**src/rtl/sublime_nco_multi.sv**
```systemverilog
// Time-multiplexed phase-accumulator NCO: CHANNELS oscillators share one adder, serviced round-robin.
// Optional LFSR dither on the output address is built when SUBLIME_NCO_MULTI_DITHER_EN is defined.
module sublime_nco_multi #(
    parameter  int CHANNELS = 4,
    parameter  int ACC_W    = 32,
    parameter  int ADDR_W   = 8,
    localparam int CH_W     = $clog2(CHANNELS)
) (
    input  logic                clk,
    input  logic                rst_n,
    input  logic                enable,
    input  logic [CHANNELS-1:0] sync,
    input  logic                cfg_we,
    input  logic [CH_W-1:0]     cfg_ch,
    input  logic                cfg_sel,
    input  logic [ACC_W-1:0]    cfg_data,
    output logic [ADDR_W-1:0]   wave_addr,
    output logic [CH_W-1:0]     wave_ch,
    output logic                wave_valid
);

    logic [ACC_W-1:0] acc_reg    [CHANNELS];
    logic [ACC_W-1:0] freq_reg   [CHANNELS];
    logic [ACC_W-1:0] offset_reg [CHANNELS];
    logic [ACC_W-1:0] acc_next   [CHANNELS];
    logic [CH_W-1:0]  ch_reg;

    logic [CHANNELS-1:0] freq_we;
    logic [CHANNELS-1:0] offset_we;

    // Sync wins over the increment and applies whether or not the channel is serviced.
    generate
        for (genvar gi = 0; gi < CHANNELS; gi++) begin : g_chan
            logic svc;
            assign svc           = enable && (ch_reg == CH_W'(gi));
            assign freq_we[gi]   = cfg_we && (cfg_ch == CH_W'(gi)) && !cfg_sel;
            assign offset_we[gi] = cfg_we && (cfg_ch == CH_W'(gi)) &&  cfg_sel;
            assign acc_next[gi]  = sync[gi] ? '0
                                 : svc      ? acc_reg[gi] + freq_reg[gi]
                                 :            acc_reg[gi];
        end
    endgenerate

    logic [ACC_W-1:0] dither;

`ifdef SUBLIME_NCO_MULTI_DITHER_EN
    localparam int DITHER_W = ((ACC_W - ADDR_W) < 16) ? (ACC_W - ADDR_W) : 16;
    logic [15:0] lfsr_reg;

    always_ff @(posedge clk or negedge rst_n) begin
        if (!rst_n) begin
            lfsr_reg <= 16'hACE1;
        end else if (enable) begin
            lfsr_reg <= {lfsr_reg[14:0], lfsr_reg[15] ^ lfsr_reg[13] ^ lfsr_reg[12] ^ lfsr_reg[10]};
        end
    end

    generate
        if (DITHER_W > 0) begin : g_dither
            assign dither = ACC_W'(lfsr_reg[DITHER_W-1:0]);
        end else begin : g_no_dither
            assign dither = '0;
        end
    endgenerate
`else
    assign dither = '0;
`endif

    // Phase presented for the serviced channel; a synced channel reads as phase 0.
    logic [ACC_W-1:0] base_phase;
    logic [ACC_W-1:0] out_phase;

    always_comb begin
        base_phase = sync[ch_reg] ? '0 : acc_reg[ch_reg];
        out_phase  = base_phase + offset_reg[ch_reg] + dither;
    end

    always_ff @(posedge clk or negedge rst_n) begin
        if (!rst_n) begin
            for (int i = 0; i < CHANNELS; i++) begin
                acc_reg[i]    <= '0;
                freq_reg[i]   <= '0;
                offset_reg[i] <= '0;
            end
            ch_reg     <= '0;
            wave_addr  <= '0;
            wave_ch    <= '0;
            wave_valid <= 1'b0;
        end else begin
            for (int i = 0; i < CHANNELS; i++) begin
                acc_reg[i] <= acc_next[i];
                if (freq_we[i]) begin
                    freq_reg[i] <= cfg_data;
                end
                if (offset_we[i]) begin
                    offset_reg[i] <= cfg_data;
                end
            end
            wave_valid <= enable;
            if (enable) begin
                wave_addr <= out_phase[ACC_W-1 -: ADDR_W];
                wave_ch   <= ch_reg;
                ch_reg    <= ch_reg + 1'b1;
            end
        end
    end

endmodule

```
**config.mk**
```make
export PLATFORM = asap7
export DESIGN_NAME = sublime_nco_multi
export DESIGN_NICKNAME = d
export VERILOG_FILES = /design/src/rtl/sublime_nco_multi.sv
export SDC_FILE = /design/constraint.sdc
export NUM_CORES = 1
export LEC_CHECK = 0
export ABC_AREA = 1
export BUFFER_PORTS_ARGS = -buffer_cell BUFx2_ASAP7_75t_R
export CELL_PAD_IN_SITES_DETAIL_PLACEMENT = 2
export CELL_PAD_IN_SITES_GLOBAL_PLACEMENT = 2
export CORE_MARGIN = 1
export CORE_UTILIZATION = 40
export CORNER = WC
export DETAILED_ROUTE_END_ITERATION = 7
export GPL_TIMING_DRIVEN = 0
export PLACE_DENSITY_LB_ADDON = 0.1
export SLEW_MARGIN = 5
export SYNTH_ARGS = -nofsm -noshare
export SYNTH_HDL_FRONTEND = slang
export SYNTH_SLANG_ARGS = --single-unit
```
**constraint.sdc**
```tcl
# times in ps, capacitances in fF
create_clock -name clk -period 720 [get_ports clk]
set_input_delay 72 -clock clk [delete_from_list [all_inputs] [get_ports clk]]
set_output_delay 72 -clock clk [all_outputs]
set_load 1 [all_outputs]
```
==> impl_metrics.toml, run 1 <==
[route]
drtIter0Drc = 656
drt_pre_antenna_iters = 5
viasPerCell = 7.706
drc_errors = 0
vias = 35060
wl_per_cell_um = 3.353
ant_nets = 0
drt_wl_total_um = 15260

[job]
maxCapViolCount = 0

[setup_path]
cpPeakStageDelay_ps = 104
worstReg2RegStart = "ch_reg[0]"
crit_top_cell = "NAND2x1"
cp-end-kind = "register"
critPathKind = "register to register"
cp_slowest_cell = "DFFASRHQNx1"
r2r_slack_ps = 9
cp_cell_sequence = "BUFx12f -> INVx8 -> BUFx12f -> BUFx12f -> NOR2x1 -> OAI21x1 -> NAND2x1 -> NAND2x1 -> NAND2x1 -> NAND2x2 -> NOR2x2 -> NAND2x2 -> NOR2x1 -> NAND2x1 -> NAND2x1 -> INVx1 -> NAND2x1 -> OAI21x1 -> NAND2x1 -> AOI21x1"
worst_setup_path_start_kind = "register"
r2r_cells = 20
cp_max_fo = 10
reg2reg_to = "wave_addr[3]"
crit_arrival_ps = 824
worstPathRequired_ps = 833

[floorplanning]
core-area_um2 = 1143
start_util = 0.4020
io_pins = 54
core.rowCount = 125
die_h_um = 35.89
die_area_um2 = 1288
die_width_um = 35.89

[clock_network]
cts_tree = "done"
htreeDepth = 1
clk_pin_slew_worst_paths_ps = 24
cts.sinks = 397
clockBufferDepth = 3
cts_made_buffers = 28
cts_root_buffer = "BUFx8"
clk_latency_ps = 154

[logic_synthesis]
synth_comb_area_leader = "simple AND/OR/NAND/NOR gates"
synth_compound_area_frac = 0.2534
synth-seq-area-share = 0.3276
synth_adder_area_share = 0.006918
syn_area_um2 = 459.4
synth_cell_types = 45
async_flop_share = 1.000
synthFlopType = "DFFASRHQNx1"
synth_xor_area_frac = 0.04579
synthSimpleGateAreaFrac = 0.2881
syn_inst = 3680
yosys_warnings = 1
postSynthAreaPerCell_um2 = 0.1248
ys_ff_latch = 397

[global_route]
grt_pass1_wl_um = 21360
grt_max_degree = 66
gr-usage-all-layers = 0.1412
grt_pass1_vias = 32010
overflow = 0

[sta]
fmax_mhz = 1406
tightest_slew_ps = 284.5
rsz0062_at_grt = "true"
final.min_clock_period_ps = 711.5
period_share = 0.9881
slew_headroom = 0.1108
hold_violations = 0
slew_violations = 0
setup_viol = 0
finClkSkew_ps = 17.85
hold_slack_ps = 6.584

[pwr]
p_per_area_nw_per_um2 = 6406
intPower_w = 0.001645
switching_share = 0.4948
switchingPower_w = 0.001616
vdd_drop_max_mv = 2.266
p_clk_frac = 0.141
comb_power_share = 0.638
leakage_nw = 5322
pwr-share-seq = 0.221

[final_layout]
areaGrowthSynthToFinish_pct = 10.98
fin_nets = 4263
antenna_cells = 0
fillers = 7702
post-route-cell-area_um2 = 509.9
final_layout_size_suffix_gt1_frac = 0.2339

[placed_design]
portBuffers = 52
hpwl_um = 11930
routabilityCongestion = 0.6094
dpl_cell_area_um2 = 493.0

[min_path]
hold_depth = 2
hp-class = "input port to register"
holdPathEnd = "freq_reg[10]"
holdCritStartpoint = "cfg_data[10]"

[outcome]
status = "completed"
[final cells by class]
class | instances | area (um2) | area share
multi-input combinational | 2671 | 273.8 | 0.5370
tie | 397 | 17.36 | 0.03406
inverter | 445 | 19.83 | 0.03889
tap | 313 | 9.127 | 0.01790
clock buffer | 43 | 11.05 | 0.02168
buffer | 166 | 16.71 | 0.03277
timing repair buffer | 110 | 10.89 | 0.02136
clock inverter | 7 | 0.6269 | 0.001230
sequential | 397 | 150.5 | 0.2952
[repair_timing]
action,in CTS,in global routing
pin swaps,1,16
hold endpoints to repair,266,3
endpoints found under the setup margin,17,8
setup buffers,3,10
resized for setup,2,23
hold buffers,35,2
[cell usage after synthesis (27+ instances only)]
cell type,n,area [um2]
OR2x2,40,3.499
AO32x1,47,5.482
BUFx2,119,8.675
OAI21x1,242,28.23
OR3x1,27,2.362
AND3x1,44,3.849
XNOR2x2,27,4.330
AOI21x1,170,19.83
DFFASRHQNx1,397,150.5
OA21x2,208,21.23
NAND2x1,522,45.66
OAI22x1,53,7.727
XOR2x2,102,16.36
AO21x1,307,26.86
AND2x2,192,16.80
INVx1,433,18.94
NAND3x1,39,6.255
NOR2x1,516,45.14
[routing by layer]
layer  GRT usage  wire (um)  up-vias
M7             0          4        -
M2        0.3342       6022    20880
M1             -          -    12550
M3        0.3049       7800     1530
M4       0.02691       1207       94
M6             0          0        2
M5       0.01653        220        2
[worst max-delay path, delay by kind of cell (launching register included)]
family | cells | cell delay [ps]
AO/OA/AOI/OAI | 3 | 86
buffers and inverters | 5 | 148
flip-flops | 1 | 104
AND/OR/NAND/NOR | 12 | 328
[layout by cell type (no fill, tap or decap), types with 53 or more instances in the layout]
master       count
OAI21x1        242
TIEHIx1        397
XOR2x2         102
DFFASRHQNx1    397
BUFx2          220
AND2x2         192
OAI22x1         53
AO21x1         307
OA21x2         208
INVx1          431
NAND2x1        516
AOI21x1        170
NOR2x1         509
[through the flow]
step	setup WS, ps	TNS (ps)	utilization	instances	power (W)
2_1_floorplan	102.4	0	-	4076	0.002418
3_3_place_gp	-747.7	-276250	0.4285	4441	0.002754
3_5_place_dp	-52.47	-186.7	0.4314	4449	0.002771
4_1_cts	6.100	0	0.4443	4537	0.003240
5_1_grt	-4.851	-13.63	0.4462	4549	0.003387
6_report	8.533	0	0.4462	4549	0.003266
[worst max-delay path by stage]
stage,startpoint,to,slack [ps],cells past startpoint
6_report,ch_reg[0],wave_addr[3],9,20
5_1_grt,ch_reg[0],wave_addr[3],-5,20
4_1_cts,ch_reg[0],wave_addr[6],6,16
3_5_place_dp,ch_reg[0],wave_addr[4],-52,14
3_3_place_gp,rst_n,acc_reg[40],-748,1
2_1_floorplan,ch_reg[0],wave_addr[1],102,15
[power groups by stage]
stage	clock, W	sequential, W	combinational, W
after floorplan	0	0.000695	0.00172
after global placement	0	0.000739	0.00202
after detailed placement	0	0.000732	0.00204
after CTS	0.000464	0.000724	0.00205
after global routing	0.000481	0.000730	0.00217
final	0.000462	0.000722	0.00208
[cells by family after synthesis]
kind of cell	after synthesis
adders and majority gates	22
and+or+nand+nor	1442
AOI/OAI and AO/OA	1076
xor gates and xnor gates	131
DFF	397
buffers and inverters	611
other	1
(Power assumes the default switching activity.)
==> run 2: changes to the inputs <==
CORE_UTILIZATION = 43   (was 40)
==> run 2 against run 1 <==
Effect of this change:
- clock power fell by 6.7%
- core utilization rose by 3.5 points
- critical path depth fell by 2
- highest routed layer is now M6
==> impl_metrics.toml, run 2 (synthesis results as in run 1) <==
[sta]
tns_ps = 0
tightest_slew_ps = 304.0
finClkSkew_ps = 18.71
timing.final.ws_setup_ps = 2.531
rsz0062_at_grt = "true"
final.min_clock_period_ps = 717.5
setup_viol = 0
slew_violations = 0
period_share = 0.9965
hold_violations = 0
fmax_mhz = 1394
slew_headroom = 0.05007

[floorplanning]
die_h_um = 34.69
start_util = 0.4347
die_area_um2 = 1203
die_width_um = 34.69
io_pins = 54
core.rowCount = 120
core-area_um2 = 1057

[placed_design]
portBuffers = 52
dpl_cell_area_um2 = 492.3
hpwl_um = 11780
dp_slack_ps = -50.65
routabilityCongestion = 0.6114
placed_cells = 4437

[pwr]
vdd_drop_max_mv = 2.851
leakage_nw = 5283
totalPowerFinal_w = 0.003234
p_per_area_nw_per_um2 = 6364

[min_path]
hp-class = "input port to register"
holdCritStartpoint = "sync[1]"
hold_depth = 4
holdPathEnd = "acc_reg[89]"

[global_route]
grt_max_degree = 65
grt_pass1_vias = 32300
gr-usage-all-layers = 0.1481
grt_pass1_wl_um = 21170
overflow = 0

[route]
ant_nets = 0
drc_errors = 0
viasPerCell = 7.753
drt_pre_antenna_iters = 4
drtIter0Drc = 558
vias = 35130
drt_wl_total_um = 15020
wl_per_cell_um = 3.314

[outcome]
status = "completed"

[setup_path]
crit_arrival_ps = 825
r2r_cells = 18
worstReg2RegStart = "ch_reg[0]"
reg2reg_to = "wave_addr[5]"
worst_setup_path_start_kind = "register"
r2r_slack_ps = 3
worstPathRequired_ps = 828
critPathKind = "register to register"
cp_max_fo = 10
cp-end-kind = "register"

[clock_network]
clk_latency_ps = 149
clk_pin_slew_worst_paths_ps = 24
cts_root_buffer = "BUFx8"
cts.sinks = 397
clockBufferDepth = 3
cts_made_buffers = 27
htreeDepth = 1
cts_tree = "done"

[final_layout]
antenna_cells = 0
mostFrequentLayoutCells = "NAND2x1, NOR2x1, INVx1, DFFASRHQNx1, TIEHIx1"
final_layout_size_suffix_gt1_frac = 0.2329
multi_input_area_um2 = 273.8
fin_nets = 4257
regArea_um2 = 150.5
fillers = 7383
final_cells = 4531
post-route-cell-area_um2 = 508.1
final_common_cell = "NAND2x1"
areaGrowthSynthToFinish_pct = 10.60

[job]
maxCapViolCount = 0
==> run 2: cell types whose count changed in the layout (fill, tap and decap cells not counted), moves of 2 or more <==
cell     previous run  this run
INVx4               6         8
BUFx12f            15        13
NAND2x2            31        33
NAND2x1           516       514
BUFx2             220       214
BUFx16f            27        24
BUFx6f             19        21
INVx3               1         3
BUFx10              5         0
INVx5               1         3
==> run 2: worst max-delay path by stage <==
| stage | cells after the start | slack (ps) | to | startpoint |
|---|---|---|---|---|
| 6_report | 18 | 3 | wave_addr[5] | ch_reg[0] |
| 5_1_grt | 17 | -9 | wave_addr[6] | ch_reg[0] |
| 4_1_cts | 17 | 0.08 | wave_addr[6] | ch_reg[0] |
| 3_5_place_dp | 14 | -51 | wave_addr[4] | ch_reg[0] |
| 3_3_place_gp | 1 | -735 | freq_reg[92] | rst_n |
| 2_1_floorplan | 15 | 102 | wave_addr[1] | ch_reg[0] |
==> run 2: critical path, cell delays in order, from the launching register on <==
cell	delay, ps
DFFASRHQNx1	105
BUFx12f	42
INVx8	16
BUFx12f	33
BUFx12f	38
NOR2x1	28
OAI21x1	53
NAND2x1	37
AOI21x1	28
INVx1	20
NAND2x1	29
NOR2x1	37
AND2x2	42
INVx1	24
NOR2x1	22
AOI21x1	24
OAI21x1	21
XOR2x2	44
AOI21x1	18
==> run 2: timing repair <==
item | CTS | global route
setup buffers | 3 | 9
setup endpoints to repair | 14 | 8
hold buffers | 29 | 4
hold endpoints to repair | 123 | 7
pin swaps | 1 | 18
==> run 2: per-stage QoR <==
| stage | utilization | hold WS (ps) |
|---|---|---|
| 2_1_floorplan | - | 43.75 |
| 3_3_place_gp | 0.4630 | 83.69 |
| 3_5_place_dp | 0.4659 | 84.95 |
| 4_1_cts | 0.4788 | 0.06661 |
| 5_1_grt | 0.4808 | 0.8518 |
| 6_report | 0.4808 | 3.320 |
==> run 2: where the power goes <==
part	leakage [nW]	switching [W]	internal (W)	total, W
Clock	224	0.000210	0.000221	0.000431
Combinational	4120	0.00127	0.000806	0.00208
Sequential	937	0.000143	0.000579	0.000722
Total	5280	0.00162	0.00161	0.00323
==> run 2: cell type report <==
class,count,share of cell area
Tap cell,301,0.01727
Multi-Input combinational cell,2671,0.5389
Inverter,445,0.03900
Buffer,166,0.03248
Tie cell,397,0.03418
Clock buffer,33,0.01805
Clock inverter,16,0.003874
Timing Repair Buffer,105,0.02003
Sequential cell,397,0.2962
==> run 2: metal layers <==
layer	routed length [um]	share of wire	global-route usage	up-vias
M1	-	-	-	12540
M2	5632	0.38	0.3432	20780
M3	7718	0.51	0.3225	1691
M4	1447	0.096	0.03568	112
M5	218	0.015	0.01610	4
M6	1	0.000067	0	0
M7	0	0	0	-
==> run 3: changes to the inputs <==
ABC_AREA = default   (was 1)
CORE_UTILIZATION = 44   (was 43)
==> run 3 against run 2 <==
Effect of this change:
- clock power increased by 1%
- largest power group unchanged
- core utilization increased by 1.7 points
- cell count decreased by 4.3%
- the flow now finishes with violations (setup timing)
- maximum frequency decreased by 3.8%
- largest cell class unchanged
- first-iteration DRC count increased by 64%
==> impl_metrics.toml, run 3 <==
[sta]
hold_violations = 0
final.min_clock_period_ps = 746.1
hold_slack_ps = 5.158
fmax_mhz = 1340
slew_violations = 0
tightest_slew_ps = 226.9
rsz0062_at_grt = "true"
period_share = 1.036
setup_viol = 8
timing.final.ws_setup_ps = -26.07
slew_headroom = 0.2910
finClkSkew_ps = 20.01

[route]
drt_pre_antenna_iters = 4
ant_nets = 0
wl_per_cell_um = 3.600
viasPerCell = 8.428
vias = 36540
drt_wl_total_um = 15610
drtIter0Drc = 915
drc_errors = 0

[floorplanning]
die_h_um = 34.71
io_pins = 54
core.rowCount = 120
die_area_um2 = 1205
die_width_um = 34.71
core-area_um2 = 1059
start_util = 0.4447

[logic_synthesis]
synthFlopType = "DFFASRHQNx1"
syn_inst = 3441
synth-seq-area-share = 0.3197
ys_ff_latch = 397
synth_top_area_cell = "DFFASRHQNx1"
async_flop_share = 1.000
synth_cell_types = 46
postSynthAreaPerCell_um2 = 0.1368
yosys-top-cells-count = "DFFASRHQNx1, AO21x1, NOR2x1"
yosysMostFrequentCell = "DFFASRHQNx1"
ys_top_cells_by_area = "DFFASRHQNx1, AO21x1, XOR2x2"
syn_area_um2 = 470.7
synth.top_cell.area_share = 0.3197
yosys_warnings = 1

[global_route]
overflow = 0
grt_pass1_wl_um = 21790
grt_pass1_vias = 32640
grt_max_degree = 65
gr-usage-all-layers = 0.1521

[pwr]
switching_share = 0.4465
intPower_w = 0.001790
switchingPower_w = 0.001448
comb_power_share = 0.659
leakage_nw = 5551
vdd_drop_max_mv = 3.228
pwr-share-seq = 0.207
p_clk_frac = 0.135
p_per_area_nw_per_um2 = 6159

[final_layout]
mostFrequentLayoutCells = "DFFASRHQNx1, TIEHIx1, AO21x1, BUFx2, NOR2x1"
final_layout_size_suffix_gt1_frac = 0.4135
post-route-cell-area_um2 = 526.7
fin_nets = 4061
areaGrowthSynthToFinish_pct = 11.89
antenna_cells = 0
fillers = 7146
fin_util = 0.4976

[job]
maxCapViolCount = 0

[setup_path]
cp_cell_sequence = "BUFx6f -> BUFx12f -> AND2x4 -> AO211x2 -> NAND2x2 -> BUFx3 -> BUFx3 -> OA21x2 -> AOI211x1 -> OR2x2 -> OA211x2 -> NAND3x1 -> AO31x2"
critPathKind = "register to register"
critical-path-top-delay-family = "compound AO/OA/AOI/OAI gates"
cp.depth = 13
worstPathRequired_ps = 833
cp_max_fo = 10
crit_arrival_ps = 859
cpPeakStageDelay_ps = 96
cp_slowest_cell = "DFFASRHQNx1"
crit_buf_inv = 4
r2r_cells = 13
crit_top_cell = "BUFx3"
cp-end-kind = "register"
worst_setup_path_start_kind = "register"

[clock_network]
cts_made_buffers = 26
cts_root_buffer = "BUFx8"
clk_pin_slew_worst_paths_ps = 25
clk_latency_ps = 155
cts_tree = "done"
clockBufferDepth = 3
htreeDepth = 1
cts.sinks = 397

[min_path]
hold_depth = 2
hp-class = "input port to register"

[placed_design]
dpl_cell_area_um2 = 503.7
routabilityCongestion = 0.6682
hpwl_um = 11660
portBuffers = 51

[outcome]
status = "finished, violations left"
violations = "setup timing"
==> run 3: logic make-up after synthesis <==
family,after synthesis,synth area share
adders and majority gates,160,0.04522
xor gates and xnor gates,270,0.09205
and+or+nand+nor,1154,0.2198
buffers and inverters,422,0.05631
DFF,397,0.3197
AOI/OAI and AO/OA,1037,0.2668
other,1,0.00009292
==> run 3: what timing repair did <==
item                                    in CTS  in global routing
endpoints found under the setup margin     112                 56
setup buffers                               34                 12
hold buffers                                41                  2
gates resized for setup                    127                 23
pin swaps                                   31                 18
hold endpoints to repair                   270                  3
cloned                                       3                  0
==> run 3: routing by layer <==
metal,track usage,wire [um],vias to the layer above
M1,-,-,12630
M2,0.3580,5818,21670
M3,0.3215,7779,2083
M4,0.04097,1727,150
M5,0.01934,279,2
M6,0,1,0
M7,0,0,-
==> run 3: final cells by class <==
class                           instances  area, um2  area share
Sequential cell                       397      150.5      0.2857
Tap cell                              301      8.777     0.01666
Timing Repair Buffer                  149      14.41     0.02735
Clock inverter                         16      2.100    0.003986
Tie cell                              397      17.36     0.03297
Buffer                                243      21.61     0.04103
Clock buffer                           32      9.127     0.01733
Inverter                              179      7.873     0.01495
Multi-Input combinational cell       2621      294.9      0.5600
==> run 3: power groups by stage <==
stage / clock network (W) / logic [W] / registers [W]
global route: 0.000457 / 0.00220 / 0.000677
detailed placement: 0 / 0.00197 / 0.000679
global placement: 0 / 0.00195 / 0.000683
finish: 0.000437 / 0.00214 / 0.000670
floorplan: 0 / 0.00163 / 0.000654
CTS: 0.000439 / 0.00208 / 0.000670
==> run 3: worst paths after layout <==
kind | startpoint | to | slack, ps
setup reg to reg | ch_reg[0] | wave_addr[4] | -26
hold / removal | cfg_data[17] | freq_reg[113] | 5
setup / recovery | ch_reg[0] | wave_addr[4] | -26
hold reg to reg | wave_addr[3] | wave_addr[3] | 100
min in group asynchronous | rst_n | acc_reg[94] | 18
max in group asynchronous | rst_n | freq_reg[51] | 443
==> run 3: metrics by stage <==
| stage | setup slack, ps | std cells | setup TNS (ps) | total power [W] |
|---|---|---|---|---|
| 3_5_place_dp | -129.3 | 4196 | -7931 | 0.002652 |
| 4_1_cts | -7.553 | 4322 | -21.01 | 0.003190 |
| 6_report | -26.07 | 4335 | -148.7 | 0.003244 |
| 5_1_grt | -35.97 | 4335 | -226.8 | 0.003330 |
| 2_1_floorplan | 38.63 | 3837 | 0 | 0.002288 |
| 3_3_place_gp | -741.2 | 4189 | -280286 | 0.002633 |
